**config.mk**
```make
export PLATFORM = asap7
export DESIGN_NAME = ram_arbiter
export DESIGN_NICKNAME = d
export VERILOG_FILES = /design/src/rtl/leg_mem_pkg.sv /design/src/rtl/rr_arb2.sv /design/src/rtl/ram_arbiter.sv
export SDC_FILE = /design/constraint.sdc
export NUM_CORES = 1
export LEC_CHECK = 0
export BUFFER_PORTS_ARGS = -buffer_cell BUFx4_ASAP7_75t_R
export CORE_MARGIN = 1
export CORE_UTILIZATION = 46
export CORNER = WC
export DETAILED_ROUTE_END_ITERATION = 10
export GPL_ROUTABILITY_DRIVEN = 0
export HOLD_SLACK_MARGIN = 8.0
export PLACE_DENSITY = 0.84
export SYNTH_ARGS = -nofsm -noshare
export SYNTH_HDL_FRONTEND = slang
export SYNTH_SLANG_ARGS = --single-unit
```
**constraint.sdc**
```tcl
# times in ps, capacitances in fF
create_clock -name clk -period 350 [get_ports clk]
set_input_delay 17.5 -clock clk [delete_from_list [all_inputs] [get_ports clk]]
set_output_delay 17.5 -clock clk [all_outputs]
set_load 5 [all_outputs]
```
**src/rtl/leg_mem_pkg.sv**
```systemverilog
// Shared types and constants for the legacy memory subsystem.
// Contents:
//   arb_state_t  - RAM arbiter service state (IDLE -> ACCESS -> CAPTURE)
//   port_idx_t   - requester index (0 = instruction fetch, 1 = load/store)
//   PORT_IFETCH / PORT_LSU - named requester indices
//   other_port() - the opposite requester, used for round-robin tie break
package leg_mem_pkg;

   typedef enum logic [1:0] {
      IDLE    = 2'd0,
      ACCESS  = 2'd1,
      CAPTURE = 2'd2
   } arb_state_t;

   typedef logic port_idx_t;

   localparam port_idx_t PORT_IFETCH = 1'b0;
   localparam port_idx_t PORT_LSU    = 1'b1;

   function automatic port_idx_t other_port(input port_idx_t p);
      return port_idx_t'(~p);
   endfunction

endpackage

```
**src/rtl/rr_arb2.sv**
```systemverilog
// Two-requester combinational round-robin picker.
// Ports:
//   req[1:0]  (in)  eligible requesters, bit i = port i
//   last_gnt  (in)  port that won the previous grant
//   gnt_valid (out) at least one requester is eligible
//   gnt_idx   (out) winning port; on a tie the port that did not win last time
module rr_arb2
   import leg_mem_pkg::*;
(
   input  logic [1:0] req,
   input  port_idx_t  last_gnt,
   output logic       gnt_valid,
   output port_idx_t  gnt_idx
);

   // Pick the single requester, or alternate away from last_gnt on a tie.
   always_comb begin
      gnt_valid = |req;
      gnt_idx   = PORT_IFETCH;
      case (req)
         2'b01:   gnt_idx = PORT_IFETCH;
         2'b10:   gnt_idx = PORT_LSU;
         2'b11:   gnt_idx = other_port(last_gnt);
         default: gnt_idx = PORT_IFETCH;
      endcase
   end

endmodule

```
**src/rtl/ram_arbiter.sv**
```systemverilog
// Shares one single-port synchronous RAM between the instruction-fetch port
// (p0) and the load/store port (p1). One access is in flight at a time and
// each takes exactly three cycles: IDLE (grant) -> ACCESS -> CAPTURE.
// Ports:
//   clk, rst_n                 clock, asynchronous active-low reset
//   pX_req/we/addr/wdata (in)  request fields, held until pX_ack
//   pX_rdata, pX_ack     (out) registered read data, one-cycle completion pulse
//   ram_cs/we/oe/addr/data_in (out) registered RAM command
//   ram_data_out         (in)  RAM read data, valid the cycle after the command
//   busy                 (out) high while in ACCESS or CAPTURE
module ram_arbiter
   import leg_mem_pkg::*;
#(
   parameter int DATA_WIDTH = 64,
   parameter int ADDR_WIDTH = 12
) (
   input  logic                  clk,
   input  logic                  rst_n,
   input  logic                  p0_req,
   input  logic                  p0_we,
   input  logic [ADDR_WIDTH-1:0] p0_addr,
   input  logic [DATA_WIDTH-1:0] p0_wdata,
   output logic [DATA_WIDTH-1:0] p0_rdata,
   output logic                  p0_ack,
   input  logic                  p1_req,
   input  logic                  p1_we,
   input  logic [ADDR_WIDTH-1:0] p1_addr,
   input  logic [DATA_WIDTH-1:0] p1_wdata,
   output logic [DATA_WIDTH-1:0] p1_rdata,
   output logic                  p1_ack,
   output logic                  ram_cs,
   output logic                  ram_we,
   output logic                  ram_oe,
   output logic [ADDR_WIDTH-1:0] ram_addr,
   output logic [DATA_WIDTH-1:0] ram_data_in,
   input  logic [DATA_WIDTH-1:0] ram_data_out,
   output logic                  busy
);

   arb_state_t            state_q, state_d;
   port_idx_t             gnt_idx_q, gnt_idx_d;
   port_idx_t             last_gnt_q, last_gnt_d;
   logic                  op_we_q, op_we_d;
   logic                  ram_cs_q, ram_cs_d;
   logic                  ram_we_q, ram_we_d;
   logic                  ram_oe_q, ram_oe_d;
   logic [ADDR_WIDTH-1:0] ram_addr_q, ram_addr_d;
   logic [DATA_WIDTH-1:0] ram_data_in_q, ram_data_in_d;
   logic [DATA_WIDTH-1:0] p0_rdata_q, p0_rdata_d;
   logic [DATA_WIDTH-1:0] p1_rdata_q, p1_rdata_d;
   logic                  p0_ack_q, p0_ack_d;
   logic                  p1_ack_q, p1_ack_d;
   logic                  busy_q, busy_d;

   logic [1:0]            elig_s;
   logic                  gnt_valid_s;
   port_idx_t             win_s;

   // A requester still holding req during its own ack cycle is not eligible,
   // so it cannot be serviced twice for one request.
   assign elig_s = {p1_req & ~p1_ack_q, p0_req & ~p0_ack_q};

   rr_arb2 u_rr_arb2 (
      .req       (elig_s),
      .last_gnt  (last_gnt_q),
      .gnt_valid (gnt_valid_s),
      .gnt_idx   (win_s)
   );

   // State register.
   always_ff @(posedge clk or negedge rst_n) begin
      if (!rst_n) begin
         state_q <= IDLE;
      end else begin
         state_q <= state_d;
      end
   end

   // Next-state logic: fixed three-cycle service once granted.
   always_comb begin
      state_d = state_q;
      case (state_q)
         IDLE: begin
            if (gnt_valid_s) begin
               state_d = ACCESS;
            end else begin
               state_d = IDLE;
            end
         end
         ACCESS:  state_d = CAPTURE;
         CAPTURE: state_d = IDLE;
         default: state_d = IDLE;
      endcase
   end

   // Output and datapath logic; RAM strobes default low so they are only
   // asserted for the ACCESS cycle.
   always_comb begin
      gnt_idx_d     = gnt_idx_q;
      last_gnt_d    = last_gnt_q;
      op_we_d       = op_we_q;
      ram_cs_d      = 1'b0;
      ram_we_d      = 1'b0;
      ram_oe_d      = 1'b0;
      ram_addr_d    = ram_addr_q;
      ram_data_in_d = ram_data_in_q;
      p0_rdata_d    = p0_rdata_q;
      p1_rdata_d    = p1_rdata_q;
      p0_ack_d      = 1'b0;
      p1_ack_d      = 1'b0;
      case (state_q)
         IDLE: begin
            if (gnt_valid_s) begin
               gnt_idx_d  = win_s;
               last_gnt_d = win_s;
               ram_cs_d   = 1'b1;
               if (win_s == PORT_LSU) begin
                  op_we_d       = p1_we;
                  ram_we_d      = p1_we;
                  ram_oe_d      = ~p1_we;
                  ram_addr_d    = p1_addr;
                  ram_data_in_d = p1_wdata;
               end else begin
                  op_we_d       = p0_we;
                  ram_we_d      = p0_we;
                  ram_oe_d      = ~p0_we;
                  ram_addr_d    = p0_addr;
                  ram_data_in_d = p0_wdata;
               end
            end else begin
               ram_cs_d = 1'b0;
            end
         end
         ACCESS: begin
            ram_cs_d = 1'b0;
         end
         CAPTURE: begin
            // Writes complete with an ack but leave rdata untouched.
            if (gnt_idx_q == PORT_LSU) begin
               p1_ack_d = 1'b1;
               if (!op_we_q) begin
                  p1_rdata_d = ram_data_out;
               end else begin
                  p1_rdata_d = p1_rdata_q;
               end
            end else begin
               p0_ack_d = 1'b1;
               if (!op_we_q) begin
                  p0_rdata_d = ram_data_out;
               end else begin
                  p0_rdata_d = p0_rdata_q;
               end
            end
         end
         default: begin
            ram_cs_d = 1'b0;
         end
      endcase
      busy_d = (state_d == ACCESS) || (state_d == CAPTURE);
   end

   // Datapath and output registers; last_gnt resets to port 1 so port 0
   // wins the first tie.
   always_ff @(posedge clk or negedge rst_n) begin
      if (!rst_n) begin
         gnt_idx_q     <= PORT_IFETCH;
         last_gnt_q    <= PORT_LSU;
         op_we_q       <= 1'b0;
         ram_cs_q      <= 1'b0;
         ram_we_q      <= 1'b0;
         ram_oe_q      <= 1'b0;
         ram_addr_q    <= {ADDR_WIDTH{1'b0}};
         ram_data_in_q <= {DATA_WIDTH{1'b0}};
         p0_rdata_q    <= {DATA_WIDTH{1'b0}};
         p1_rdata_q    <= {DATA_WIDTH{1'b0}};
         p0_ack_q      <= 1'b0;
         p1_ack_q      <= 1'b0;
         busy_q        <= 1'b0;
      end else begin
         gnt_idx_q     <= gnt_idx_d;
         last_gnt_q    <= last_gnt_d;
         op_we_q       <= op_we_d;
         ram_cs_q      <= ram_cs_d;
         ram_we_q      <= ram_we_d;
         ram_oe_q      <= ram_oe_d;
         ram_addr_q    <= ram_addr_d;
         ram_data_in_q <= ram_data_in_d;
         p0_rdata_q    <= p0_rdata_d;
         p1_rdata_q    <= p1_rdata_d;
         p0_ack_q      <= p0_ack_d;
         p1_ack_q      <= p1_ack_d;
         busy_q        <= busy_d;
      end
   end

   assign ram_cs      = ram_cs_q;
   assign ram_we      = ram_we_q;
   assign ram_oe      = ram_oe_q;
   assign ram_addr    = ram_addr_q;
   assign ram_data_in = ram_data_in_q;
   assign p0_rdata    = p0_rdata_q;
   assign p1_rdata    = p1_rdata_q;
   assign p0_ack      = p0_ack_q;
   assign p1_ack      = p1_ack_q;
   assign busy        = busy_q;

endmodule

```
Yosys cells after proc, flatten, opt, wreduce, memory -nomap -nowiden
Cells that the tools add are included.
{"block": "totals", "ff_bits": 215, "latch_bits": 0, "ramBits": 0, "mem_bits_ro": 0, "out_inout_bits": 210, "elab_cells": 52, "mem_count": 0}
{"block": "op_classes", "addsub": 0, "n_mul": 0, "n_div": 0, "magnitude_cmp": 0, "eq_ne": 6, "shift": 0, "n_mux": 17, "n_bitwise": 9, "reduce_logical": 6}
{"operator": "64-bit two-way mux", "count": 1}
{"operator": "1-bit two-way mux", "count": 13}
{"operator": "12-bit two-way mux", "count": 1}
{"operator": "2-bit equality test (second input constant)", "count": 4}
{"operator": "1-bit inverter", "count": 7}
{"operator": "3-bit AND reduction", "count": 2}
{"operator": "2-bit by 1-bit equality test with 1-bit output (second input constant)", "count": 2}
{"operator": "2-bit case mux with 2 select lines", "count": 1}
{"operator": "1-bit AND", "count": 2}
{"operator": "2-bit logical NOT", "count": 1}
{"operator": "1-bit case mux with 2 select lines", "count": 1}
{"operator": "2-bit AND reduction", "count": 1}
{"operator": "2-bit OR reduction", "count": 1}
{"operator": "1-bit logical OR", "count": 1}

Longest topological paths before layout
Gate-level depths: netlist of run 1.
{"block": "logic_depth", "ltp_word": 7, "mapped_depth": 6, "mapped_depth_nobuf": 5}

Modules after synthesis
Synthesis of run 1 repeated with hierarchy kept, for this count alone.
{"block": "unflattened", "hier_cells": 1118, "hier_area_um2": 155.467}
{"mod": "ram_arbiter", "n_inst": 1, "cells_per_inst": 1115, "area_per_inst_um2": 155.204, "seq_area_each_um2": 81.123}
{"mod": "rr_arb2", "n_inst": 1, "cells_per_inst": 3, "area_per_inst_um2": 0.262, "seq_area_each_um2": 0.000}

Worst setup path before layout of run 1
Ideal clock, no wire load.
{"block": "synth_path", "path_type": "register -> register", "startpoint": "reg p1_ack_q, in the netlist p1_ack", "endpoint": "reg ram_we_q, in the netlist ram_we", "setup_ps": 33.8, "arrival_time_ps": 333.8, "path_slack_ps": -17.6, "path_stages_with_launch": 7, "synth_period_minus_slack_ps": 367.6, "path_cell_list": "DFFASRHQNx1 AND2x2 OAI21x1 BUFx2 BUFx2 AO22x1 AND2x2"}
{"block": "synth_via", "elab_chain_len": 7, "word_cells_on_any_way": 9, "cone_classes": "2 x eq/ne; 4 x mux; 2 x bitwise; 1 x reduce/logical"}
{"element": "from (decl)", "line_no": "ram_arbiter.sv:52", "text": "logic p1_ack_q, p1_ack_d;"}
{"element": "from (signal assigned)", "line_no": "ram_arbiter.sv:191", "text": "p1_ack_q <= p1_ack_d;"}
{"element": "1-bit inverter (*)", "line_no": "ram_arbiter.sv:61", "text": "assign elig_s = {p1_req & ~p1_ack_q, p0_req & ~p0_ack_q};"}
{"element": "1-bit AND (*)", "line_no": "ram_arbiter.sv:61"}
{"element": "2-bit equality test", "line_no": "rr_arb2.sv:20", "text": "case (req)"}
{"element": "1-bit case mux with 2 select lines", "line_no": "rr_arb2.sv:20"}
{"element": "1-bit two-way mux", "line_no": "ram_arbiter.sv:117", "text": "if (win_s == PORT_LSU) begin"}
{"element": "1-bit two-way mux (*)", "line_no": "ram_arbiter.sv:113", "text": "if (gnt_valid_s) begin"}
{"element": "1-bit two-way mux (*)", "line_no": "ram_arbiter.sv:111", "text": "case (state_q)"}
{"element": "named net ram_we_d", "line_no": "ram_arbiter.sv:45", "text": "logic ram_we_q, ram_we_d;"}
{"element": "to (signal assigned)", "line_no": "ram_arbiter.sv:184", "text": "ram_we_q <= ram_we_d;"}
{"element": "to (decl)", "line_no": "ram_arbiter.sv:45"}
Mark *: on every way through the listed nets, which the timed path passes. The rest lies on a longest branch.
A chain may end at the register's enable or synchronous reset.

Worst setup path after layout of run 1
{"block": "layout_path", "startpoint": "reg p0_ack_q, in the netlist p0_ack", "endpoint": "reg ram_data_in_q[21], in the netlist ram_data_in[21]"}
{"block": "layout_via", "elab_chain_len": 5, "word_cells_on_any_way": 8, "cone_classes": "2 x eq/ne; 2 x mux; 2 x bitwise; 2 x reduce/logical"}
{"element": "from (decl)", "line_no": "ram_arbiter.sv:51", "text": "logic p0_ack_q, p0_ack_d;"}
{"element": "from (signal assigned)", "line_no": "ram_arbiter.sv:190", "text": "p0_ack_q <= p0_ack_d;"}
{"element": "1-bit inverter (*)", "line_no": "ram_arbiter.sv:61"}
{"element": "1-bit AND (*)", "line_no": "ram_arbiter.sv:61"}
{"element": "2-bit equality test", "line_no": "rr_arb2.sv:20"}
{"element": "1-bit case mux with 2 select lines", "line_no": "rr_arb2.sv:20"}
{"element": "64-bit two-way mux", "line_no": "ram_arbiter.sv:117"}
{"element": "to (signal assigned)", "line_no": "ram_arbiter.sv:173", "text": "ram_data_in_q <= {DATA_WIDTH{1'b0}};"}
{"element": "to (signal assigned)", "line_no": "ram_arbiter.sv:187", "text": "ram_data_in_q <= ram_data_in_d;"}
{"element": "to (decl)", "line_no": "ram_arbiter.sv:48", "text": "logic [DATA_WIDTH-1:0] ram_data_in_q, ram_data_in_d;"}
Every way passes the cells marked *; elsewhere a longest branch is shown, timed or not.

==> metrics.txt, run 1 <==
Power Total=approximately 0.0040 W; multi-input logic area=~50 um^2; CTS Buf Count=27; Final Worst Setup Slack=-35.5 ps; Mapped Area=approximately 140 um^2; Worst Tran Pin Value=between 150 and 200 ps; First DRT Iteration DRCs=approximately 490; synth warn=1; fin. max-slew vios=0; compound-cell area share of the yosys netlist=approximately a fifth; worst vdd ir=0.00452 V; top-area cell type share of the netlist area=about 56%; max-cap violations=0; Seq pwr share=27.8%; simple-gate share of the synthesized area=13.3%; CTS Buffer Depth=3; P&R area growth vs syn=90.3%; M3 routed WL=3490 um; Final setup viols=220; DIE HEIGHT=approximately 20 um; H-tree Lvls=1; TritonCTS clock tree=built; Slowest cell on crit path=DFFASRHQNx1; worst-path fanout max=7; IO Count=432; DR WL M4=between 1000 and 1500 um; leak pwr=around 3300 nW; Post-DRT Antenna Nets=0; fillers=between 600 and 700; post-DP HPWL=around 3000 um; highest routed metal layer=M6; failing checks=negative setup slack; n_diodes=0; Crit path largest cell delay=98 ps; status=finished with violations; Site Rows=65; setup tns final=-3346 ps; Die ar.=389 um^2; Root Buffer=BUFx4; worst-case clock skew=8.71 ps; Net Sw Power=roughly 0.0017 W; Worst R2R Setup Slack=-36 ps; post-synthesis sequential area ratio=a little under three fifths; DR vias=18,082; Switching Fraction=between 40% and 50%; Adder-Cell Fraction of Synth Area=0%; remaining global-route overflow=0; max frequency=roughly 2.6 GHz; Starting Density=around 47%; Mapped Cells=between 900 and 1,000; Gate power share=between 50% and 60%; Slew headroom=between 40% and 50%; CP Class=reg -> reg; routed vias/inst=6.97; M2 WL=1780 um; Die Width=roughly 20 um; Hold Crit Class=in -> reg; type of destination of the critical path=register; Clk pwr share=around an eighth; final routed DRC violation total=0; sequential cell area=around 81 um^2; part of the cycle the worst path needs=110%; P_int=between 0.002 and 0.0025 W; min Tclk post-route=about 390 ps; largest family of logic cells by synthesized area=compound AO/OA/AOI/OAI gates; Worst EP required=465 ps; Pre-antenna DRT Iters=4; pre-CTS setup slack=-15.8 ps; unique cell type count in the Yosys netlist=21; WL final=between 7000 and 8000 um; Final nets=2,669; wire per inst=about 2.7 um; largest net degree at the start of global routing=between 60 and 70; top cells by area, synth=DFFASRHQNx1 56%, AO21x1 12%, NOR2x1 7.7%; core area=roughly 310 um^2; vias in the first global route=between 10,000 and 15,000; share of cells above drive strength 1=around 60%; crit-path cells=BUFx3 > NAND2x2 > OA21x2 > BUFx6f > BUFx12f > AO21x1 > OA22x2; Yosys top cell by area=DFFASRHQNx1; RSZ-0062 raised after global routing=true; Fin. Hold Viols=0; PD cells=between 10,000 and 15,000 nW/um^2; total track usage=approximately 15%; hold_ws=around 18 ps; PortBufs=about 430; crit path launch type=register; Synth Register Bits=~210; post-synthesis xor/xnor area fraction=0%; WP data arrival=approximately 500 ps; Syn Area/Cell=0.145 um^2; clk sink count=between 200 and 250; Clock Latency Late Sink=between 100 and 150 ps; clk slew on worst S/H paths=25 ps; global-route wire length before repair=approximately 7500 um
==> routing by layer <==
layer	up-vias	global-route usage (%)
M5	10	4.05
M2	9140	30.1
M1	5792	-
M6	0	0
M4	443	8.29
M3	2697	31.8
M7	-	0
==> cell usage after synthesis <==
cell,count
DFFASRHQNx1,214
INVx1,214
AO21x1,205
NOR2x1,127
AND2x2,83
OA22x2,76
BUFx2,44
BUFx3,14
AND3x1,3
NAND2x1,3
AND4x1,2
OA21x2,2
OAI21x1,2
AO22x1,1
AOI21x1,1
AOI221x1,1
BUFx4f,1
BUFx6f,1
INVx2,1
OR3x1,1
TIEHIx1,1
==> final cells by class <==
class / instances / area share (%)
inverter: 215 / 3.48
timing repair buffer: 1268 / 41.5
clock inverter: 5 / 0.143
clock buffer: 42 / 2.39
sequential: 214 / 29.5
tap: 130 / 1.38
multi-input combinational: 507 / 18.2
tie: 214 / 3.41
==> final timing paths <==
| kind | startpoint | endpoint | depth (start not counted) |
|---|---|---|---|
| setup / recovery | p0_ack | ram_data_in[21] | 7 |
| hold / removal | p1_req | ram_oe | 6 |
| setup reg to reg | p0_ack | ram_data_in[21] | 7 |
| hold reg to reg | op_we_q | op_we_q | 1 |
| max in group asynchronous | rst_n | p1_rdata[42] | 7 |
| min in group asynchronous | rst_n | p0_rdata[63] | 6 |
==> per-stage QoR <==
stage	cell area, um^2	utilization (%)	std cells
global route	275	88.7	2595
CTS	238	76.9	2179
finish	275	88.7	2595
detailed placement	203	65.4	1764
floorplan	154	-	1210
global placement	203	65.4	1764
==> sequential cells by signal, summed over array words and instances, names as in the netlist, 2 cells and up <==
register,count
state_q,2
p1_rdata,64
ram_addr,12
ram_data_in,64
p0_rdata,64
==> logic make-up after synthesis <==
| group | count (synthesis) |
|---|---|
| AOI/OAI and AO/OA | 288 |
| buffers and inverters | 275 |
| and+or+nand+nor | 219 |
| DFF | 214 |
| other | 1 |
==> placed cells by master (no fill, tap or decap), drive strengths merged <==
master and count:
BUF 1310, INV 220, DFFASRHQN 214, TIEHI 214
AO21 205, NOR2 127, AND2 83, OA22 76
AND3 3, NAND2 3, OAI21 2, OA21 2
AND4 2, OR3 1, AOI221 1, AO22 1
AOI21 1
==> power groups by stage <==
| stage | clock network, W | logic (W) | registers (W) |
|---|---|---|---|
| after floorplan | 0 | 0.00133 | 0.00108 |
| after global placement | 0 | 0.00196 | 0.00109 |
| after detailed placement | 0 | 0.00198 | 0.00110 |
| after CTS | 0.000490 | 0.00207 | 0.00109 |
| after global routing | 0.000519 | 0.00244 | 0.00113 |
| final | 0.000509 | 0.00241 | 0.00113 |
==> worst max-delay path: cells and delay by family, from the launching register on <==
kind | cells | cell delay (ps)
flip-flops | 1 | 98
AND/OR/NAND/NOR | 1 | 20
buffers and inverters | 3 | 116
AO/OA/AOI/OAI | 3 | 117
==> repair_timing <==
item / in CTS / in global routing
hold buffers: 364 / 363
hold endpoints to repair: 422 / 79
endpoints found under the setup margin: 173 / 242
cloned: 2 / 19
pin swaps: 34 / 57
setup buffers: 2 / 34
Power figures use the tool's default switching activity.
==> inputs of run 2 (changes only) <==
--- a/config.mk
+++ b/config.mk
@@ -5,9 +5,10 @@
 export SDC_FILE = /design/constraint.sdc
 export NUM_CORES = 1
 export LEC_CHECK = 0
+export ABC_AREA = 1
 export BUFFER_PORTS_ARGS = -buffer_cell BUFx4_ASAP7_75t_R
 export CORE_MARGIN = 1
-export CORE_UTILIZATION = 46
+export CORE_UTILIZATION = 47
 export CORNER = WC
 export DETAILED_ROUTE_END_ITERATION = 10
 export GPL_ROUTABILITY_DRIVEN = 0
==> run 2 against run 1 <==
Clock skew grew 0.44 ps. Maximum frequency shrank 1.6%. Via count grew 7.0%. Final area grew 9.5%. Register-to-register slack lost 6 ps. Sequential share of layout area shrank 2.5 points. Sequential power is essentially flat. Non-clock buffer count grew 143. Synthesized cell count grew 15%. Utilization shrank 0.23 points. The flow finishes with violations (negative hold slack, negative setup slack).
==> metrics.txt, run 2 <==
n_diodes=0 (unchanged); Starting Density=47.6% (+1.0 points); post-DP HPWL=3340 um (+9.8%); min Tclk post-route=392 ps (+6.33 ps); top cells by area, synth=DFFASRHQNx1 50%, OAI21x1 14%, AOI21x1 11%; unique cell type count in the Yosys netlist=20 (-4.8%); IO Count=432 (unchanged); CP Class=reg -> reg; Hold Crit Class=in -> reg; Stages on worst setup path=8 (+1); hold_ws=-2.75 ps (-20.9 ps); Final setup viols=237 (+7.7%); leak pwr=3280 nW (-1.7%); Worst Tran Pin Value=162 ps (+0.963 ps); delay-heaviest family, CP=buffers and inverters; PortBufs=431 (unchanged); Mapped Area=162 um^2 (+12%); H-tree Lvls=1 (unchanged); status=finished with violations; CP most frequent cell=AOI21x1; worst vdd ir=0.00528 V (+17%); fillers=766 (+11%); most frequent cells in the layout=904 x BUFx2, 430 x BUFx4, 275 x INVx1; remaining global-route overflow=0 (unchanged); part of the cycle the worst path needs=112% (+1.8 points); clk slew on worst S/H paths=27 ps (about the same); Mapped Cells=1,149 (+15%); worst-case clock skew=9.15 ps (+0.435 ps); share of cells above drive strength 1=54.0% (-6.7 points); CTS Buf Count=27 (unchanged); Post-DRT Antenna Nets=0 (unchanged); DR WL M4=1460 um (+2.8%); M2 WL=1910 um (+7.2%); Commonest cells post-synth=280 x INVx1, 214 x DFFASRHQNx1, 196 x OAI21x1; wire per inst=2.58 um (-5.9%); top-area cell type share of the netlist area=50.1% (-6.1 points); routed vias/inst=6.71 (-3.7%); Worst EP required=460 ps (-5 ps); M3 routed WL=3620 um (+3.8%); Worst Hold Launch=p0_req; Slowest cell on crit path=DFFASRHQNx1; Site Rows=68 (+4.6%); most common cell after layout, fill and taps aside=BUFx2; DR vias=19,349 (+7.0%); reg2reg start=state_q[0]; P&R area growth vs syn=85.8%; hold path depth=6 (unchanged); max-cap violations=0 (unchanged); fin util=88.4% (-0.23 points); Die Width=20.6 um (+4.3%); Yosys top cell by area=DFFASRHQNx1; fin. max-slew vios=0 (unchanged); Fin. Hold Viols=1 (+1); WP data arrival=502 ps (about the same); setup tns final=-5142 ps (-1796 ps); Root Buffer=BUFx4; buffer and inverter count on the worst path=4 (+1); total track usage=14.5% (-0.64 points); vias in the first global route=14,641 (+6.7%); Pre-antenna DRT Iters=6 (+2); WL final=7440 um (+4.6%); most common cell in the netlist=INVx1; Worst R2R Setup Slack=-42 ps (-6 ps); TritonCTS clock tree=built; PD cells=15,200 nW/um^2 (+2.8%); crit path launch type=register; async set-or-reset flop fraction in the synthesized netlist=100% (unchanged); Slew headroom=49.3% (-0.30 points); clk sink count=214 (unchanged); CP Launch Point=state_q[0]; failing checks=negative hold slack, negative setup slack; DIE HEIGHT=20.6 um (+4.3%); Worst R2R Path Depth=8 (+1); largest net degree at the start of global routing=69 (+13%); synth warn=1 (unchanged); worst-path fanout max=6 (-1); CTS Buffer Depth=3 (unchanged); core area=340 um^2 (+9.7%); crit-path cells=BUFx3 > NAND2x2 > AOI21x1 > BUFx6f > INVx8 > BUFx6f > AOI21x1 > AOI21x1; Post-synth top flop=DFFASRHQNx1; Clock Latency Late Sink=146 ps (about the same); worst hold endpoint=ram_oe; Power Total=0.00456 W (+13%); type of destination of the critical path=register; post-synthesis sequential area ratio=50.1% (-6.1 points); global-route wire length before repair=7910 um (+5.7%); max frequency=2.55 GHz (-1.6%); Die ar.=423 um^2 (+8.7%); final routed DRC violation total=0 (unchanged); Synth Register Bits=214 (unchanged); RSZ-0062 raised after global routing=true; Reg2Reg Capture Point=ram_data_in[17]; Syn Area/Cell=0.141 um^2 (-2.7%); First DRT Iteration DRCs=456 (-6.0%); Crit path largest cell delay=112 ps (+14 ps); Final Worst Setup Slack=-41.9 ps (-6.33 ps); Final nets=2,957 (+11%)
-- run 2: cell count changes after synthesis, moves of 13 or more --
cell	before	now
AND2x2	83	1
AO21x1	205	1
AOI21x1	1	154
BUFx2	44	31
INVx1	214	280
NAND2x1	3	147
NOR2x1	127	78
OA22x2	76	0
OAI21x1	2	196
-- run 2: cells by family (layout without fill, tap and decap cells) --
| logic type | after synthesis | after routing | synth area share (%) |
|---|---|---|---|
| buf+inv | 352 | 1738 | 12.0 |
| compound gates | 351 | 351 | 25.3 |
| simple gates | 231 | 231 | 12.6 |
| flops | 214 | 214 | 50.1 |
| other cells | 1 | 214 | 0.0270 |
-- run 2: area by class of cell --
cell class | count | area (um^2) | share of cell area [%]
Tap cell | 136 | 3.97 | 1.32
Clock buffer | 41 | 6.07 | 2.02
Clock inverter | 1 | 0.102 | 0.0339
Multi-Input combinational cell | 582 | 62.4 | 20.7
Sequential cell | 214 | 81.1 | 27.0
Timing Repair Buffer | 1411 | 125 | 41.5
Tie cell | 214 | 9.36 | 3.11
Timing Repair inverter | 1 | 0.146 | 0.0485
Inverter | 284 | 12.8 | 4.25
-- run 2: through the flow --
| stage | hold slack [ps] | instance area [um^2] | std cells | setup slack (ps) |
|---|---|---|---|---|
| 2_1_floorplan | -25.3 | 173 | 1362 | -21.6 |
| 3_3_place_gp | 52.6 | 221 | 1934 | -12.4 |
| 3_5_place_dp | 51.4 | 221 | 1934 | -18.1 |
| 4_1_cts | -86.1 | 259 | 2378 | -12.5 |
| 5_1_grt | -9.33 | 301 | 2884 | -49.0 |
| 6_report | -2.75 | 301 | 2884 | -41.9 |
-- run 2: worst min-delay path, cell delays in order --
cell and delay (ps):
BUFx2 21, BUFx4 34, BUFx2 28, NAND3x1 16
AOI21x1 26, NOR3x1 24
-- run 2: worst max path at each step --
| stage | end | slack [ps] |
|---|---|---|
| 2_1_floorplan | p0_rdata[10] | -22 |
| 3_3_place_gp | ram_data_in[0] | -12 |
| 3_5_place_dp | ram_addr[9] | -18 |
| 4_1_cts | ram_addr[9] | -13 |
| 5_1_grt | ram_addr[10] | -49 |
| 6_report | ram_data_in[17] | -42 |
-- run 2: repair_timing --
item / CTS / global route
hold buffers: 397 / 482
pin swaps: 3 / 15
endpoints found under the hold margin: 424 / 96
setup endpoints to repair: 167 / 220
gates cloned: 0 / 16
setup buffers: 5 / 8
-- run 2: where the power goes --
part / switching, W / internal [W]
clock: 0.000212 / 0.000253
sequential: 0.000123 / 0.00102
combinational: 0.00177 / 0.00117
-- run 2: metal layers --
layer  up-vias  part of all wire (%)  global-route usage [%]
M7           -                     0                       0
M5          10                   6.0                    3.49
M1        6418                     -                       -
M3        2675                    49                    31.0
M2        9825                    26                    29.6
M6           0                 0.013                       0
M4         421                    20                    6.76
